**src/rtl/y86_pkg.sv**
```systemverilog
// Y86-64 instruction encoding helpers shared by the loader-side byte serializer.
// Lengths and field presence follow the fetch-stage byte layout.
package y86_pkg;

   localparam logic [3:0] I_HALT   = 4'h0;
   localparam logic [3:0] I_NOP    = 4'h1;
   localparam logic [3:0] I_CMOVXX = 4'h2;
   localparam logic [3:0] I_IRMOVQ = 4'h3;
   localparam logic [3:0] I_RMMOVQ = 4'h4;
   localparam logic [3:0] I_MRMOVQ = 4'h5;
   localparam logic [3:0] I_OPQ    = 4'h6;
   localparam logic [3:0] I_JXX    = 4'h7;
   localparam logic [3:0] I_CALL   = 4'h8;
   localparam logic [3:0] I_RET    = 4'h9;
   localparam logic [3:0] I_PUSHQ  = 4'hA;
   localparam logic [3:0] I_POPQ   = 4'hB;

   localparam logic [3:0] LEN_1  = 4'd1;
   localparam logic [3:0] LEN_2  = 4'd2;
   localparam logic [3:0] LEN_9  = 4'd9;
   localparam logic [3:0] LEN_10 = 4'd10;

   typedef enum logic {
      ST_IDLE = 1'b0,
      ST_EMIT = 1'b1
   } state_t;

   function automatic logic icode_valid(input logic [3:0] icode);
      return icode <= I_POPQ;
   endfunction

   function automatic logic [3:0] instr_len(input logic [3:0] icode);
      logic [3:0] len;
      len = LEN_1;
      case (icode)
         I_HALT, I_NOP, I_RET:               len = LEN_1;
         I_CMOVXX, I_OPQ, I_PUSHQ, I_POPQ:   len = LEN_2;
         I_JXX, I_CALL:                      len = LEN_9;
         I_IRMOVQ, I_RMMOVQ, I_MRMOVQ:       len = LEN_10;
         default:                            len = LEN_1;
      endcase
      return len;
   endfunction

   function automatic logic has_regs(input logic [3:0] icode);
      return (instr_len(icode) == LEN_2) || (instr_len(icode) == LEN_10);
   endfunction

   // Byte index where valC starts; 0 means the instruction carries no valC.
   function automatic logic [3:0] valc_base(input logic [3:0] icode);
      logic [3:0] base;
      base = 4'd0;
      if (instr_len(icode) == LEN_9)  base = 4'd1;
      if (instr_len(icode) == LEN_10) base = 4'd2;
      return base;
   endfunction

endpackage

```
**src/rtl/instr_byte_sel.sv**
```systemverilog
// Combinational byte picker: instruction fields plus byte index -> encoded byte.
// Single home of the byte layout so it stays aligned with fetch.
module instr_byte_sel
   import y86_pkg::*;
(
   input  logic [3:0]  icode_i,
   input  logic [3:0]  ifun_i,
   input  logic [3:0]  ra_i,
   input  logic [3:0]  rb_i,
   input  logic [63:0] valc_i,
   input  logic [3:0]  idx_i,
   output logic [7:0]  data_o
);

   logic [3:0] vbase;
   logic [3:0] voff;
   logic [7:0] vbyte;

   always_comb begin
      vbase = valc_base(icode_i);
      voff  = idx_i - vbase;
      // Out-of-range offsets (including wrap when idx < vbase) fall to default.
      case (voff)
         4'd0:    vbyte = valc_i[7:0];
         4'd1:    vbyte = valc_i[15:8];
         4'd2:    vbyte = valc_i[23:16];
         4'd3:    vbyte = valc_i[31:24];
         4'd4:    vbyte = valc_i[39:32];
         4'd5:    vbyte = valc_i[47:40];
         4'd6:    vbyte = valc_i[55:48];
         4'd7:    vbyte = valc_i[63:56];
         default: vbyte = 8'h00;
      endcase
   end

   always_comb begin
      data_o = 8'h00;
      if (idx_i == 4'd0) begin
         data_o = {icode_i, ifun_i};
      end else if ((idx_i == 4'd1) && has_regs(icode_i)) begin
         data_o = {ra_i, rb_i};
      end else if (vbase != 4'd0) begin
         data_o = vbyte;
      end
   end

endmodule

```
**src/rtl/imem_writer.sv**
```systemverilog
// Accepts decoded Y86-64 instruction fields and writes their encoded bytes,
// one per cycle, into instruction memory at an auto-advancing write pointer.
module imem_writer
   import y86_pkg::*;
#(
   parameter int ADDR_W    = 64,
   parameter int MEM_BYTES = 2048
)
(
   input  logic              clk,
   input  logic              rst,
   input  logic              base_load,
   input  logic [ADDR_W-1:0] base_addr,
   input  logic              in_valid,
   output logic              in_ready,
   input  logic [3:0]        icode,
   input  logic [3:0]        ifun,
   input  logic [3:0]        rA,
   input  logic [3:0]        rB,
   input  logic [63:0]       valC,
   output logic              wr_en,
   output logic [ADDR_W-1:0] wr_addr,
   output logic [7:0]        wr_data,
   output logic              done,
   output logic              instr_err,
   output logic              mem_err,
   output logic [ADDR_W-1:0] next_addr,
   output logic              dbg_state
);

   // Handshake: a transfer happens on a rising edge where in_valid && in_ready.
   // in_ready is high only in IDLE with no base_load; fields must hold while
   // in_valid is high and not yet accepted.

   localparam logic [ADDR_W:0] MEM_LIMIT = (ADDR_W+1)'(MEM_BYTES);

   state_t            state_q, state_d;
   logic [3:0]        k_q, k_d;
   logic [3:0]        icode_q, icode_d;
   logic [3:0]        ifun_q, ifun_d;
   logic [3:0]        ra_q, ra_d;
   logic [3:0]        rb_q, rb_d;
   logic [63:0]       valc_q, valc_d;
   logic [ADDR_W-1:0] ptr_q, ptr_d;
   logic              wr_en_q, wr_en_d;
   logic [ADDR_W-1:0] wr_addr_q, wr_addr_d;
   logic [7:0]        wr_data_q, wr_data_d;
   logic              done_q, done_d;
   logic              instr_err_q, instr_err_d;
   logic              mem_err_q, mem_err_d;

   logic              accept;
   logic              overrun;
   logic [3:0]        in_len;
   logic [3:0]        cur_len;
   logic [3:0]        k_nxt;
   logic [3:0]        sel_icode, sel_ifun, sel_ra, sel_rb, sel_idx;
   logic [63:0]       sel_valc;
   logic [7:0]        sel_data;

   assign in_ready = (state_q == ST_IDLE) && !base_load;
   assign accept   = in_valid && in_ready;
   assign in_len   = instr_len(icode);
   assign cur_len  = instr_len(icode_q);
   assign k_nxt    = k_q + 4'd1;
   // One extra bit so pointer + length cannot wrap past the limit.
   assign overrun  = ({1'b0, ptr_q} + {{(ADDR_W-3){1'b0}}, in_len}) > MEM_LIMIT;

   // Byte 0 comes straight from the inputs on accept; later bytes from the latch.
   always_comb begin
      if (state_q == ST_IDLE) begin
         sel_icode = icode;
         sel_ifun  = ifun;
         sel_ra    = rA;
         sel_rb    = rB;
         sel_valc  = valC;
         sel_idx   = 4'd0;
      end else begin
         sel_icode = icode_q;
         sel_ifun  = ifun_q;
         sel_ra    = ra_q;
         sel_rb    = rb_q;
         sel_valc  = valc_q;
         sel_idx   = k_nxt;
      end
   end

   instr_byte_sel u_byte_sel (
      .icode_i (sel_icode),
      .ifun_i  (sel_ifun),
      .ra_i    (sel_ra),
      .rb_i    (sel_rb),
      .valc_i  (sel_valc),
      .idx_i   (sel_idx),
      .data_o  (sel_data)
   );

   always_comb begin
      state_d     = state_q;
      k_d         = k_q;
      icode_d     = icode_q;
      ifun_d      = ifun_q;
      ra_d        = ra_q;
      rb_d        = rb_q;
      valc_d      = valc_q;
      ptr_d       = ptr_q;
      wr_en_d     = 1'b0;
      wr_addr_d   = wr_addr_q;
      wr_data_d   = 8'h00;
      done_d      = 1'b0;
      instr_err_d = 1'b0;
      mem_err_d   = 1'b0;

      case (state_q)
         ST_IDLE: begin
            if (base_load) begin
               ptr_d = base_addr;
            end else if (accept) begin
               if (!icode_valid(icode)) begin
                  instr_err_d = 1'b1;
               end else if (overrun) begin
                  mem_err_d = 1'b1;
               end else begin
                  icode_d   = icode;
                  ifun_d    = ifun;
                  ra_d      = rA;
                  rb_d      = rB;
                  valc_d    = valC;
                  k_d       = 4'd0;
                  wr_en_d   = 1'b1;
                  wr_addr_d = ptr_q;
                  wr_data_d = sel_data;
                  done_d    = (in_len == LEN_1);
                  state_d   = ST_EMIT;
               end
            end
         end
         ST_EMIT: begin
            // k_q is the byte currently on the write port.
            if (k_q == cur_len - 4'd1) begin
               ptr_d   = ptr_q + {{(ADDR_W-4){1'b0}}, cur_len};
               state_d = ST_IDLE;
            end else begin
               k_d       = k_nxt;
               wr_en_d   = 1'b1;
               wr_addr_d = ptr_q + {{(ADDR_W-4){1'b0}}, k_nxt};
               wr_data_d = sel_data;
               done_d    = (k_nxt == cur_len - 4'd1);
            end
         end
         default: state_d = ST_IDLE;
      endcase
   end

   always_ff @(posedge clk) begin
      if (rst) begin
         state_q     <= ST_IDLE;
         k_q         <= 4'd0;
         icode_q     <= 4'd0;
         ifun_q      <= 4'd0;
         ra_q        <= 4'd0;
         rb_q        <= 4'd0;
         valc_q      <= 64'd0;
         ptr_q       <= '0;
         wr_en_q     <= 1'b0;
         wr_addr_q   <= '0;
         wr_data_q   <= 8'h00;
         done_q      <= 1'b0;
         instr_err_q <= 1'b0;
         mem_err_q   <= 1'b0;
      end else begin
         state_q     <= state_d;
         k_q         <= k_d;
         icode_q     <= icode_d;
         ifun_q      <= ifun_d;
         ra_q        <= ra_d;
         rb_q        <= rb_d;
         valc_q      <= valc_d;
         ptr_q       <= ptr_d;
         wr_en_q     <= wr_en_d;
         wr_addr_q   <= wr_addr_d;
         wr_data_q   <= wr_data_d;
         done_q      <= done_d;
         instr_err_q <= instr_err_d;
         mem_err_q   <= mem_err_d;
      end
   end

   assign wr_en     = wr_en_q;
   assign wr_addr   = wr_addr_q;
   assign wr_data   = wr_data_q;
   assign done      = done_q;
   assign instr_err = instr_err_q;
   assign mem_err   = mem_err_q;
   assign next_addr = ptr_q;
   assign dbg_state = state_q;

endmodule

```
**config.mk**
```make
export PLATFORM = ihp-sg13g2
export DESIGN_NAME = imem_writer
export DESIGN_NICKNAME = d
export VERILOG_FILES = /design/src/rtl/y86_pkg.sv /design/src/rtl/instr_byte_sel.sv /design/src/rtl/imem_writer.sv
export SDC_FILE = /design/constraint.sdc
export NUM_CORES = 1
export LEC_CHECK = 0
export BUFFER_PORTS_ARGS = -buffer_cell sg13g2_buf_2
export CAP_MARGIN = 20
export CORE_AREA = 24 24 322 325
export DETAILED_ROUTE_END_ITERATION = 10
export DIE_AREA = 0 0 346 349
export GPL_ROUTABILITY_DRIVEN = 0
export PLACE_DENSITY_LB_ADDON = 0.1
export SYNTH_ARGS = -nofsm -noshare
export SYNTH_HDL_FRONTEND = slang
export SYNTH_SLANG_ARGS = --single-unit
```
**constraint.sdc**
```tcl
create_clock -name clk -period 3.3 [get_ports clk]
set_clock_uncertainty 0.2 [all_clocks]
set_input_delay 0.495 -clock clk [delete_from_list [all_inputs] [get_ports clk]]
set_output_delay 0.495 -clock clk [all_outputs]
set_load 0.05 [all_outputs]
```
; ---- Yosys cells after proc, flatten, opt, wreduce, memory -nomap -nowiden
; Memory sizes are Yosys's and may differ from the RTL's. A register that Yosys moved wholly into a read port is not among the register bits.
; Index checks and enable logic that the tools add are counted.
[word_totals]
reg_bits = 224
latch_bits = 0
ram_bits = 0
romBits = 288
in_bits = 148
output_inout_bits = 142
word_cells = 118
mem_count = 6
[classes]
n_addsub = 6
mul = 0
div = 0
magnitude_cmp = 2
n_eq_ne = 22
n_shift = 0
mux = 51
n_bitwise = 5
n_reduce_logical = 13
[mem_list]
columns = name, words, word_bits, rd, rd_ports_with_merged_regs, wr, line
row1 = (no name shown), 16, 3, 1, 1, 0, y86_pkg.sv:35  ; case (icode)
row2 = (no name shown), 16, 3, 1, 0, 0, y86_pkg.sv:35
row3 = (no name shown), 16, 3, 1, 0, 0, y86_pkg.sv:35
row4 = (no name shown), 16, 3, 1, 0, 0, y86_pkg.sv:35
row5 = (no name shown), 16, 3, 1, 0, 0, y86_pkg.sv:35
row6 = (no name shown), 16, 3, 1, 0, 0, y86_pkg.sv:35
[ops]
columns = operator, count
row1 = $mux W64, 8
row2 = $pmux W64 S2, 2
row3 = $add A64 B4 Y64, 2
row4 = $add A64 B4 Y65, 1
row5 = $gt A65 B12 Y1 const B, 1
row6 = $mux W8, 8
row7 = $pmux W8 S8, 1
row8 = $mux W4, 14
row9 = $eq A4 B3 Y1 const B, 4
row10 = $pmux W8 S2, 1
row11 = $mux W1, 13
row12 = $eq A4 B1 Y1 const B, 3
row13 = $eq A4 B2 Y1 const B, 3
row14 = $eq A4 B4 Y1 const B, 3
row15 = $ne A2 B2 Y1 const B, 5
row16 = $reduce_and A5 Y1, 2
row17 = $eq A4 B4 Y1, 2
row18 = $logic_not A4 Y1, 2
row19 = $pmux W4 S2, 1
row20 = $not A1 Y1, 5
row21 = $reduce_or A5 Y1, 1
row22 = $add A4 B1 Y4 const B, 1
row23 = $le A4 B4 Y1 const B, 1
row24 = $ne A2 B1 Y1 const B, 2
row25 = other kinds (10), 13

; ---- Logic depth before layout (Yosys ltp)
; Gate-level depths: netlist (run 1).
; An unclocked memory read counts as a cell.
[depth]
word_depth = 16
ltp_mapped = 21
mapped_depth_nobuf = 13

; ---- Hierarchy
; A second synthesis (run 1) with hierarchy kept.
[unflattened]
cells_unflattened = 2334
area_unflattened_um2 = 32976.5
[modules_own_cells]
columns = mod, instances, cells_each, area_per_inst_um2, seq_area_each_um2
row1 = imem_writer, 1, 2070, 30262.7, 11120.5
row2 = instr_byte_sel, 1, 264, 2713.8, 0.0

; ---- Worst setup path after synthesis (run 1)
; No wires, ideal clock.
[synth_timing]
path_kind = input-to-reg
from = in icode[2]
to = reg cur_len[0] (netlist name)
setup_ns = 0.122
arrival_time_ns = 2.620
slack_ns = 0.359
path_stages = 18
n_path_buf = 6
path_cell_list = buf_8 nor2b_1 a22oi_1 buf_2 and4_1 buf_8 a21o_1 buf_4 buf_4 o21ai_1 a221oi_1 nand4_1 nor4_2 and4_1 buf_8 nand4_1 a21oi_2 mux2_1
[synth_between]
elab_chain_len = 7
[synth_lines]
columns = item, line
row1 = start: declaration, imem_writer.sv:16  ; input logic [3:0] icode,
row2 = $mem_v2 Z16 W3, -
row3 = $add A64 B4 Y65, imem_writer.sv:67  ; assign overrun = ({1'b0, ptr_q} + {{(ADDR_W-3){1'b0}}, in_len}) > MEM_LIMIT;
row4 = $gt A65 B12 Y1, imem_writer.sv:67
row5 = $not A1 Y1 (no line), -
row6 = $reduce_and A5 Y1 (no line), -
row7 = $mux W4 (no line) (*) (2 in series), -
; Mark *: on every way between the ends. The rest lies on a longest branch, timed or not.
; A chain may end at the register's enable or synchronous reset.

; ---- Worst setup path after layout (run 1)
[layout_timing]
from = reg ptr_q[29] (netlist: next_addr[29])
to = reg cur_len[1] (netlist name)
[layout_between]
elab_chain_len = 6
[layout_lines]
columns = item, line
row1 = start: declaration, imem_writer.sv:44  ; logic [ADDR_W-1:0] ptr_q, ptr_d;
row2 = start signal: assignment, imem_writer.sv:179  ; ptr_q <= ptr_d;
row3 = $add A64 B4 Y65, imem_writer.sv:67
row4 = $gt A65 B12 Y1, imem_writer.sv:67
row5 = $not A1 Y1 (no line), -
row6 = $reduce_and A5 Y1 (no line), -
row7 = $mux W4 (no line) (2 in series), -
; No other way between the ends.

==> results_dict.tcl, run 1 <==
set metrics [dict create \
    finish.utilization 0.425 \
    whs_ns 0.0915 \
    drt_iter0_markers 1748 \
    cts_tree "built" \
    antenna_found_initial 0 \
    synth_top_area_cell "dfrbpq_1" \
    nNetsFinal 3008 \
    initial_core_util 0.352 \
    first_pass_iters 5 \
    syn_avg_cell_area_sq_um 13.9 \
    max_freq_mhz 316 \
    grt_pass1_vias 18700 \
    yosys_warnings 1 \
    hold_buffers 0 \
    ys_ff_latch 227 \
    p_sw_mw 1.47 \
    clk_latency_ns 0.27 \
    p_int_mw 5.85 \
    switching_share 0.200 \
    fin_crit_ns 3.16 \
    hpwl_microns 94500 \
    htree_levels 3 \
    clk_pin_slew_ns 0.02 \
    ant_nets 0 \
    grt_use_metal3 0.173 \
    finalMaxSlewViolations 0 \
    synth_seq_area_share 0.361 \
    power.share.clock 0.383 \
    via_per_inst 6.57 \
    grt_overflow 0 \
    dp_slack_ns -0.194 \
    max_slew_margin 0.736 \
    rows 78 \
    io_buffer_count 289 \
    grt_use_total 0.117 \
    p_leak_nw 3280 \
    ys_types 37 \
    worstSetupEndpointType "register" \
    cts_buffers 38 \
    p_seq_frac 0.524 \
    tns_ns 0 \
    post_dp_cell_area_sq_mm 0.0352 \
    grt_max_degree 9 \
    routed_wl_microns 112000 \
    hold_path_class "reg -> reg" \
    busiest_layer "Metal2" \
    fanout_violations 0 \
    fin_crit_sh 0.959 \
    worstMarginPinSlew_ns 0.661 \
    wire_per_inst_microns 39.2 \
    clock_sinks 227 \
    critPathRequiredTime_ns 3.25 \
    die_x_microns 346 \
    power.total_mw 7.32 \
    finalWorstSetupSlack_ns 0.135 \
    synthToLayoutAreaGrowth_pct 20.9 \
    coreArea_sq_mm 0.0877 \
    grt_pass1_wl_microns 156000 \
    comb_power_share 0.093 \
    vias 18800 \
    irDropWorstVdd_uv 6050 \
    start_kind "register" \
    metal4_usage 0.0176 \
    drive_gt1_frac 0.147 \
    pin_count 290 \
    drc 0 \
    insertedDiodeCount 0 \
    stdcell_count 2862 \
    finalSetupViolations 0 \
    cts_buffer_depth 3 \
    finalHoldViolCount 0 \
    worstSetupPathType "reg -> reg" \
    cellPowerDensity_mw_per_mm2 196 \
    die-area_sq_mm 0.121 \
    cap_violations 0 \
    synthFlopType "dfrbpq_1" \
    clockRootBuffer "buf_16" \
    cp.arrival_ns 3.11 \
    path_max_fanout 7 \
    syn_area_sq_mm 0.0308 \
    status "finished clean" \
    dp_cells 2808 \
    synth_area_leaders "dfrbpq_1 36%, mux2_1 5.5%, nor2_1 5.0%, a21oi_1 4.9%, nand2_1 4.7%" \
    taps 0 \
    die_h_microns 349 \
    synth_top_area_share 0.361 \
    netlist_instances 2214 \
    grtUsagemetal2 0.290 \
    design_area_sq_mm 0.0373 \
]
[synth_stat cells, types with 4 or more instances]
master	instances
buf_1	154
or3_1	19
xnor2_1	44
xor2_1	15
mux2_1	93
nand2_2	4
a21oi_1	166
and3_1	20
dfrbpq_1	227
or4_1	17
or2_1	28
buf_2	78
nand2_1	198
buf_4	52
a221oi_1	28
buf_8	19
nor3_1	100
a21o_1	35
inv_1	61
nor4_1	37
nor4_2	9
and4_1	26
nand4_1	80
and2_1	98
o21ai_1	152
nand3_1	84
nand3b_1	9
a22oi_1	74
nand2b_1	32
nor2_1	214
nor2b_1	31
[power by group through the flow]
stage	sequential (mW)	combinational, mW	clock [mW]
4_1_cts	3.83	0.669	2.83
3_3_place_gp	3.86	0.668	0
5_1_grt	3.84	0.736	2.94
6_report	3.83	0.684	2.80
3_5_place_dp	3.86	0.667	0
2_1_floorplan	3.90	0.361	0
[cell usage in the layout, fill, tap and decap left out, types with 25 or more instances in the layout]
cell type / netlist / routed
a21oi_1: 166 / 164
nor4_1: 37 / 34
nand2_1: 198 / 198
nor3_1: 100 / 100
dfrbpq_1: 227 / 227
and2_1: 98 / 98
nand3_1: 84 / 84
nor2_1: 214 / 214
tiehi: 1 / 227
a22oi_1: 74 / 74
nand4_1: 80 / 80
nand2b_1: 32 / 32
a21o_1: 35 / 35
mux2_1: 93 / 93
xnor2_1: 44 / 44
a221oi_1: 28 / 28
o21ai_1: 152 / 152
and4_1: 26 / 25
or2_1: 28 / 28
inv_1: 61 / 61
buf_2: 78 / 319
buf_1: 154 / 332
nor2b_1: 31 / 31
buf_16: 1 / 42
[critical path, cell delays in order, from the launching register on]
cell,delay [ns]
dfrbpq_1,0.31
and4_1,0.30
nand4_1,0.13
buf_4,0.12
buf_1,0.08
nor4_2,0.17
xnor2_1,0.22
or3_1,0.20
a221oi_1,0.12
nand4_1,0.19
nor4_2,0.21
and4_1,0.23
nand4_1,0.14
buf_2,0.12
a21oi_2,0.11
mux2_1,0.18
[cells by family after synthesis]
kind of cell / after synthesis / share of synthesized area
other: 1 / 0.000235
flip-flops: 227 / 0.361
buffers and inverters: 366 / 0.111
AO/OA/AOI/OAI: 456 / 0.148
multiplexers: 93 / 0.0547
XOR/XNOR: 59 / 0.0278
AND/OR/NAND/NOR: 1012 / 0.298
[flip-flops by register name (all words and copies together) (netlist names)]
| register | cells |
|---|---|
| ra_q | 4 |
| k_q | 4 |
| cur_len | 3 |
| wr_en | 1 |
| icode_q | 4 |
| valc_q | 64 |
| wr_addr | 64 |
| rb_q | 4 |
| next_addr | 64 |
| done | 1 |
| instr_err | 1 |
| wr_data | 8 |
| mem_err | 1 |
| ifun_q | 4 |
[metal layers]
metal / routed length (microns) / vias to the layer above
Metal1: - / 8920
Metal2: 55300 / 8823
Metal3: 46000 / 979
Metal4: 10100 / 70
Metal5: 799 / -
[cell type report]
cell class | instances | area [sq um]
clock buffer | 42 | 1910
fill | 5759 | 50500
inverter | 62 | 339
multi-input combinational | 1620 | 16300
sequential | 227 | 11100
tie | 227 | 1650
timing repair buffer | 684 | 5930
[final timing paths]
| check | startpoint | endpoint | slack, ns | cells past startpoint |
|---|---|---|---|---|
| setup / recovery | next_addr[29] | cur_len[1] | 0.14 | 15 |
| hold / removal | wr_addr[30] | wr_addr[30] | 0.09 | 2 |
| setup reg to reg | next_addr[29] | cur_len[1] | 0.14 | 15 |
| hold reg to reg | wr_addr[30] | wr_addr[30] | 0.09 | 2 |
[repair_timing]
item                       in CTS  in global routing
setup buffers                   0                 12
setup endpoints to repair       0                149
resized for setup               0                  8
No activity file was read; power rests on OpenSTA's default activity.
==> inputs of run 2 (changes only) <==
--- a/config.mk
+++ b/config.mk
@@ -5,11 +5,11 @@
 export SDC_FILE = /design/constraint.sdc
 export NUM_CORES = 1
 export LEC_CHECK = 0
-export BUFFER_PORTS_ARGS = -buffer_cell sg13g2_buf_2
 export CAP_MARGIN = 20
 export CORE_AREA = 24 24 322 325
 export DETAILED_ROUTE_END_ITERATION = 10
 export DIE_AREA = 0 0 346 349
+export DONT_BUFFER_PORTS = 1
 export GPL_ROUTABILITY_DRIVEN = 0
 export PLACE_DENSITY_LB_ADDON = 0.1
 export SYNTH_ARGS = -nofsm -noshare
==> run 2 against run 1 <==
Cell count shrank 9.6%; worst hold slack is essentially flat; first-iteration DRC count shrank 8.5%; highest routed layer unchanged; die area is the same; clock power is essentially flat; sequential power is essentially flat; clock-buffer cell count is the same; critical path depth grew 7; largest cell class unchanged; wire length grew 0.15%; sequential cell count is the same.
==> results_dict.tcl, run 2 (synthesized netlist as in run 1, its figures left out) <==
set metrics [dict create \
    status "finished clean" \
    worstMarginPinSlew_ns 0.562 \
    die_x_microns 346 \
    clockRootBuffer "buf_16" \
    drt_iter0_markers 1599 \
    first_pass_iters 5 \
    finalHoldViolCount 0 \
    cellPowerDensity_mw_per_mm2 206 \
    taps 0 \
    antenna_found_initial 0 \
    clock_sinks 227 \
    irDropWorstVdd_uv 6450 \
    path_max_fanout 8 \
    vias 18000 \
    clk_latency_ns 0.28 \
    cp.arrival_ns 3.14 \
    pin_count 290 \
    cts_buffer_depth 3 \
    grtUsagemetal2 0.291 \
    grt_pass1_vias 17300 \
    synthToLayoutAreaGrowth_pct 13.0 \
    start_kind "register" \
    whs_ns 0.0912 \
    metal4_usage 0.0184 \
    worstSetupEndpointType "register" \
    htree_levels 3 \
    drc 0 \
    nNetsFinal 2734 \
    finalMaxSlewViolations 0 \
    fin_crit_sh 0.968 \
    grt_use_metal3 0.175 \
    layout_commonest_cell "buf_1" \
    hold_path_class "reg -> reg" \
    power.total_mw 7.19 \
    via_per_inst 6.95 \
    ant_nets 0 \
    hold_buffers 0 \
    die_h_microns 349 \
    insertedDiodeCount 0 \
    max_freq_mhz 313 \
    fin_crit_ns 3.19 \
    grt_use_total 0.118 \
    cts_tree "built" \
    p_leak_nw 3420 \
    routed_wl_microns 112000 \
    grt_max_degree 146 \
    hpwl_microns 93900 \
    critPathRequiredTime_ns 3.25 \
    worstSetupPathType "reg -> reg" \
    cap_violations 0 \
    cts_buffers 38 \
    wire_per_inst_microns 43.4 \
    clk_pin_slew_ns 0.02 \
    io_buffer_count 0 \
    initial_core_util 0.352 \
    grt_overflow 0 \
    max_slew_margin 0.776 \
    busiest_layer "Metal2" \
    finalSetupViolations 0 \
    die-area_sq_mm 0.121 \
    grt_pass1_wl_microns 155000 \
    rows 78 \
    fill_cells 5724 \
    layout_common_cells "352 x buf_1, 227 x tiehi, 225 x dfrbpq_1, 213 x nor2_1, 196 x nand2_1" \
    drive_gt1_frac 0.0533 \
    coreArea_sq_mm 0.0877 \
    fanout_violations 0 \
]
-- run 2: stage by stage --
step	util	worst slack [ns]	setup TNS [ns]	instances	cell area, sq um
2_1_floorplan	-	0.359	0	2440	32500
6_report	0.397	0.107	0	2588	34900
5_1_grt	0.397	-0.0375	-0.171	2588	34900
4_1_cts	0.394	0.0209	0	2563	34500
3_3_place_gp	0.372	-0.103	-4.26	2521	32600
3_5_place_dp	0.372	-0.123	-5.63	2521	32600
-- run 2: path summary, 6_finish.rpt --
kind	start	endpoint	slack (ns)	cells past startpoint
min reg2reg	valc_q[4]	valc_q[4]	0.09	2
max	next_addr[37]	valc_q[56]	0.11	22
min	valc_q[4]	valc_q[4]	0.09	2
max reg2reg	next_addr[37]	valc_q[56]	0.11	22
-- run 2: cell type report --
cell class	instances	area [sq um]	area share
multi-input combinational	1620	16400	0.470
sequential	227	11100	0.319
timing repair buffer	410	3440	0.0988
clock buffer	42	1910	0.0547
tie	227	1650	0.0473
inverter	62	339	0.00973
-- run 2: critical path, stage by stage, from the launching register on --
cell and delay [ns]:
dfrbpq_1 0.20, buf_4 0.15, nand4_1 0.12, buf_1 0.10, buf_1 0.07, buf_1 0.07
buf_1 0.06, buf_1 0.07, buf_1 0.07, buf_1 0.07, buf_1 0.07, buf_1 0.07
nor2b_1 0.04, a221oi_1 0.20, a21oi_1 0.12, or3_1 0.18, nor4_2 0.25, nand4_1 0.22
buf_4 0.17, buf_4 0.13, buf_1 0.19, mux2_1 0.17, and2_1 0.08
-- run 2: what timing repair did --
item                                    4_1_cts  5_1_grt
gates resized for setup                       1       27
setup buffers                                 0       25
pin swaps                                     1       19
endpoints found under the setup margin       51      142
-- run 2: routing by layer --
metal   vias up  wire, microns  share of wire
Metal5        -            585         0.0052
Metal3     1057          46600           0.41
Metal1     8378              -              -
Metal2     8485          54100           0.48
Metal4       71          11100          0.099
-- run 2: report_power, final --
group | switching [mW] | total, mW | internal (mW)
logic | 0.422 | 0.577 | 0.154
registers | 0.0488 | 3.83 | 3.78
clock network | 0.926 | 2.78 | 1.85
==> inputs of run 3 (changes only) <==
--- a/config.mk
+++ b/config.mk
@@ -12,6 +12,7 @@
 export DONT_BUFFER_PORTS = 1
 export GPL_ROUTABILITY_DRIVEN = 0
 export PLACE_DENSITY_LB_ADDON = 0.1
+export SETUP_SLACK_MARGIN = 0.15
 export SYNTH_ARGS = -nofsm -noshare
 export SYNTH_HDL_FRONTEND = slang
 export SYNTH_SLANG_ARGS = --single-unit
==> run 3 against run 2 <==
Sequential cell count stayed put; sequential power hardly changed; combinational power hardly changed; worst setup slack better by 0.040 ns; critical endpoint is now wr_data[3]; largest cell class unchanged; highest routed layer unchanged.
==> results_dict.tcl, run 3 (synthesized netlist as in run 1, its figures left out) <==
set metrics [dict create \
    worstMarginPinSlew_ns 0.555 \
    grt_max_degree 146 \
    taps 0 \
    grt_use_total 0.118 \
    clockRootBuffer "buf_16" \
    layout_commonest_cell "buf_1" \
    irDropWorstVdd_uv 6660 \
    grt_overflow 0 \
    design_area_sq_mm 0.0354 \
    coreArea_sq_mm 0.0877 \
    wire_per_inst_microns 43.3 \
    p_seq_frac 0.533 \
    cts_buffers 38 \
    hold_path_class "reg -> reg" \
    max_slew_margin 0.779 \
    io_buffer_count 0 \
    die_x_microns 346 \
    insertedDiodeCount 0 \
    finalMaxSlewViolations 0 \
    nNetsFinal 2751 \
    grt_setup_unrepaired "true" \
    htree_levels 3 \
    multi_input_comb_area_sq_mm 0.0165 \
    status "finished clean" \
    die-area_sq_mm 0.121 \
    clk_latency_ns 0.27 \
    seqCellArea_sq_mm 0.0111 \
    fanout_violations 0 \
    worstSetupPathType "reg -> reg" \
    vias 18000 \
    r2r_setup_slack_ns 0.15 \
    finalHoldViolCount 0 \
    power.share.clock 0.387 \
    clk_pin_slew_ns 0.03 \
    cellPowerDensity_mw_per_mm2 203 \
    max_freq_mhz 317 \
    drt_iter0_markers 1595 \
    drive_gt1_frac 0.0722 \
    fin_crit_sh 0.955 \
    synthToLayoutAreaGrowth_pct 14.7 \
    antenna_found_initial 0 \
    cts_buffer_depth 3 \
    pin_count 290 \
    worstSetupEndpointType "register" \
    fill_cells 5706 \
    die_h_microns 349 \
    hpwl_microns 93900 \
    hold_buffers 0 \
    whs_ns 0.0927 \
    switching_share 0.195 \
    cts_tree "built" \
    drc 0 \
    post_dp_cell_area_sq_mm 0.0326 \
    routed_wl_microns 113000 \
    start_kind "register" \
    p_sw_mw 1.40 \
    fin_crit_ns 3.15 \
    grt_pass1_wl_microns 155000 \
    p_leak_nw 3400 \
    ant_nets 0 \
    p_int_mw 5.79 \
    first_pass_iters 5 \
    clock_sinks 227 \
    layout_common_cells "347 x buf_1, 227 x tiehi, 220 x dfrbpq_1, 200 x nor2_1, 197 x nand2_1" \
    initial_core_util 0.352 \
    grt_pass1_vias 17300 \
    cp.arrival_ns 3.07 \
    rows 78 \
    comb_power_share 0.081 \
    via_per_inst 6.92 \
    cap_violations 0 \
    finalSetupViolations 0 \
    path_max_fanout 6 \
    critPathRequiredTime_ns 3.22 \
]
run 3: final timing paths:
path,startpoint,cells past startpoint,endpoint
max,next_addr[29],15,wr_data[3]
min,valc_q[4],2,valc_q[4]
max reg2reg,next_addr[29],15,wr_data[3]
min reg2reg,valc_q[4],2,valc_q[4]
run 3: metrics by stage:
stage | setup slack (ns) | power [mW] | instances | util | setup TNS [ns]
global route | 0.0468 | 7.39 | 2605 | 0.403 | 0
floorplan | 0.359 | 4.26 | 2440 | - | 0
CTS | 0.157 | 7.21 | 2576 | 0.396 | 0
detailed placement | -0.123 | 4.42 | 2521 | 0.372 | -5.63
finish | 0.147 | 7.19 | 2605 | 0.403 | 0
global placement | -0.103 | 4.42 | 2521 | 0.372 | -4.26
run 3: power groups by stage:
stage / clock network [mW] / logic (mW) / registers, mW
detailed placement: 0 / 0.559 / 3.86
global route: 2.93 / 0.629 / 3.83
finish: 2.78 / 0.580 / 3.83
floorplan: 0 / 0.361 / 3.90
CTS: 2.82 / 0.564 / 3.83
global placement: 0 / 0.560 / 3.86
run 3: cell type report:
| class | count | share of cell area |
|---|---|---|
| clock buffers | 42 | 0.0539 |
| inverters | 62 | 0.00959 |
| multi-input cells | 1620 | 0.467 |
| flip-flops and latches | 227 | 0.315 |
| tie cells | 227 | 0.0466 |
| repair buffers | 427 | 0.108 |
run 3: critical path, stage by stage, from the launching register on:
cell	delay, ns
dfrbpq_1	0.25
and4_2	0.27
and4_1	0.20
buf_1	0.21
nand3b_1	0.25
a21oi_1	0.19
mux2_1	0.15
nand4_1	0.17
nor4_2	0.21
nand4_1	0.24
buf_8	0.15
nand2_2	0.06
buf_1	0.10
nand2_2	0.11
buf_2	0.13
a221oi_1	0.10
run 3: what timing repair did:
item | CTS | global route
gates resized for setup | 19 | 75
setup buffers | 13 | 29
setup endpoints to repair | 142 | 146
pin swaps | 5 | 54
run 3: per-layer routing:
| metal | up-vias | routed length, microns | global-route usage |
|---|---|---|---|
| Metal5 | - | 426 | 0.000615 |
| Metal4 | 64 | 11100 | 0.0192 |
| Metal3 | 1019 | 46800 | 0.175 |
| Metal2 | 8547 | 54500 | 0.291 |
| Metal1 | 8405 | - | - |
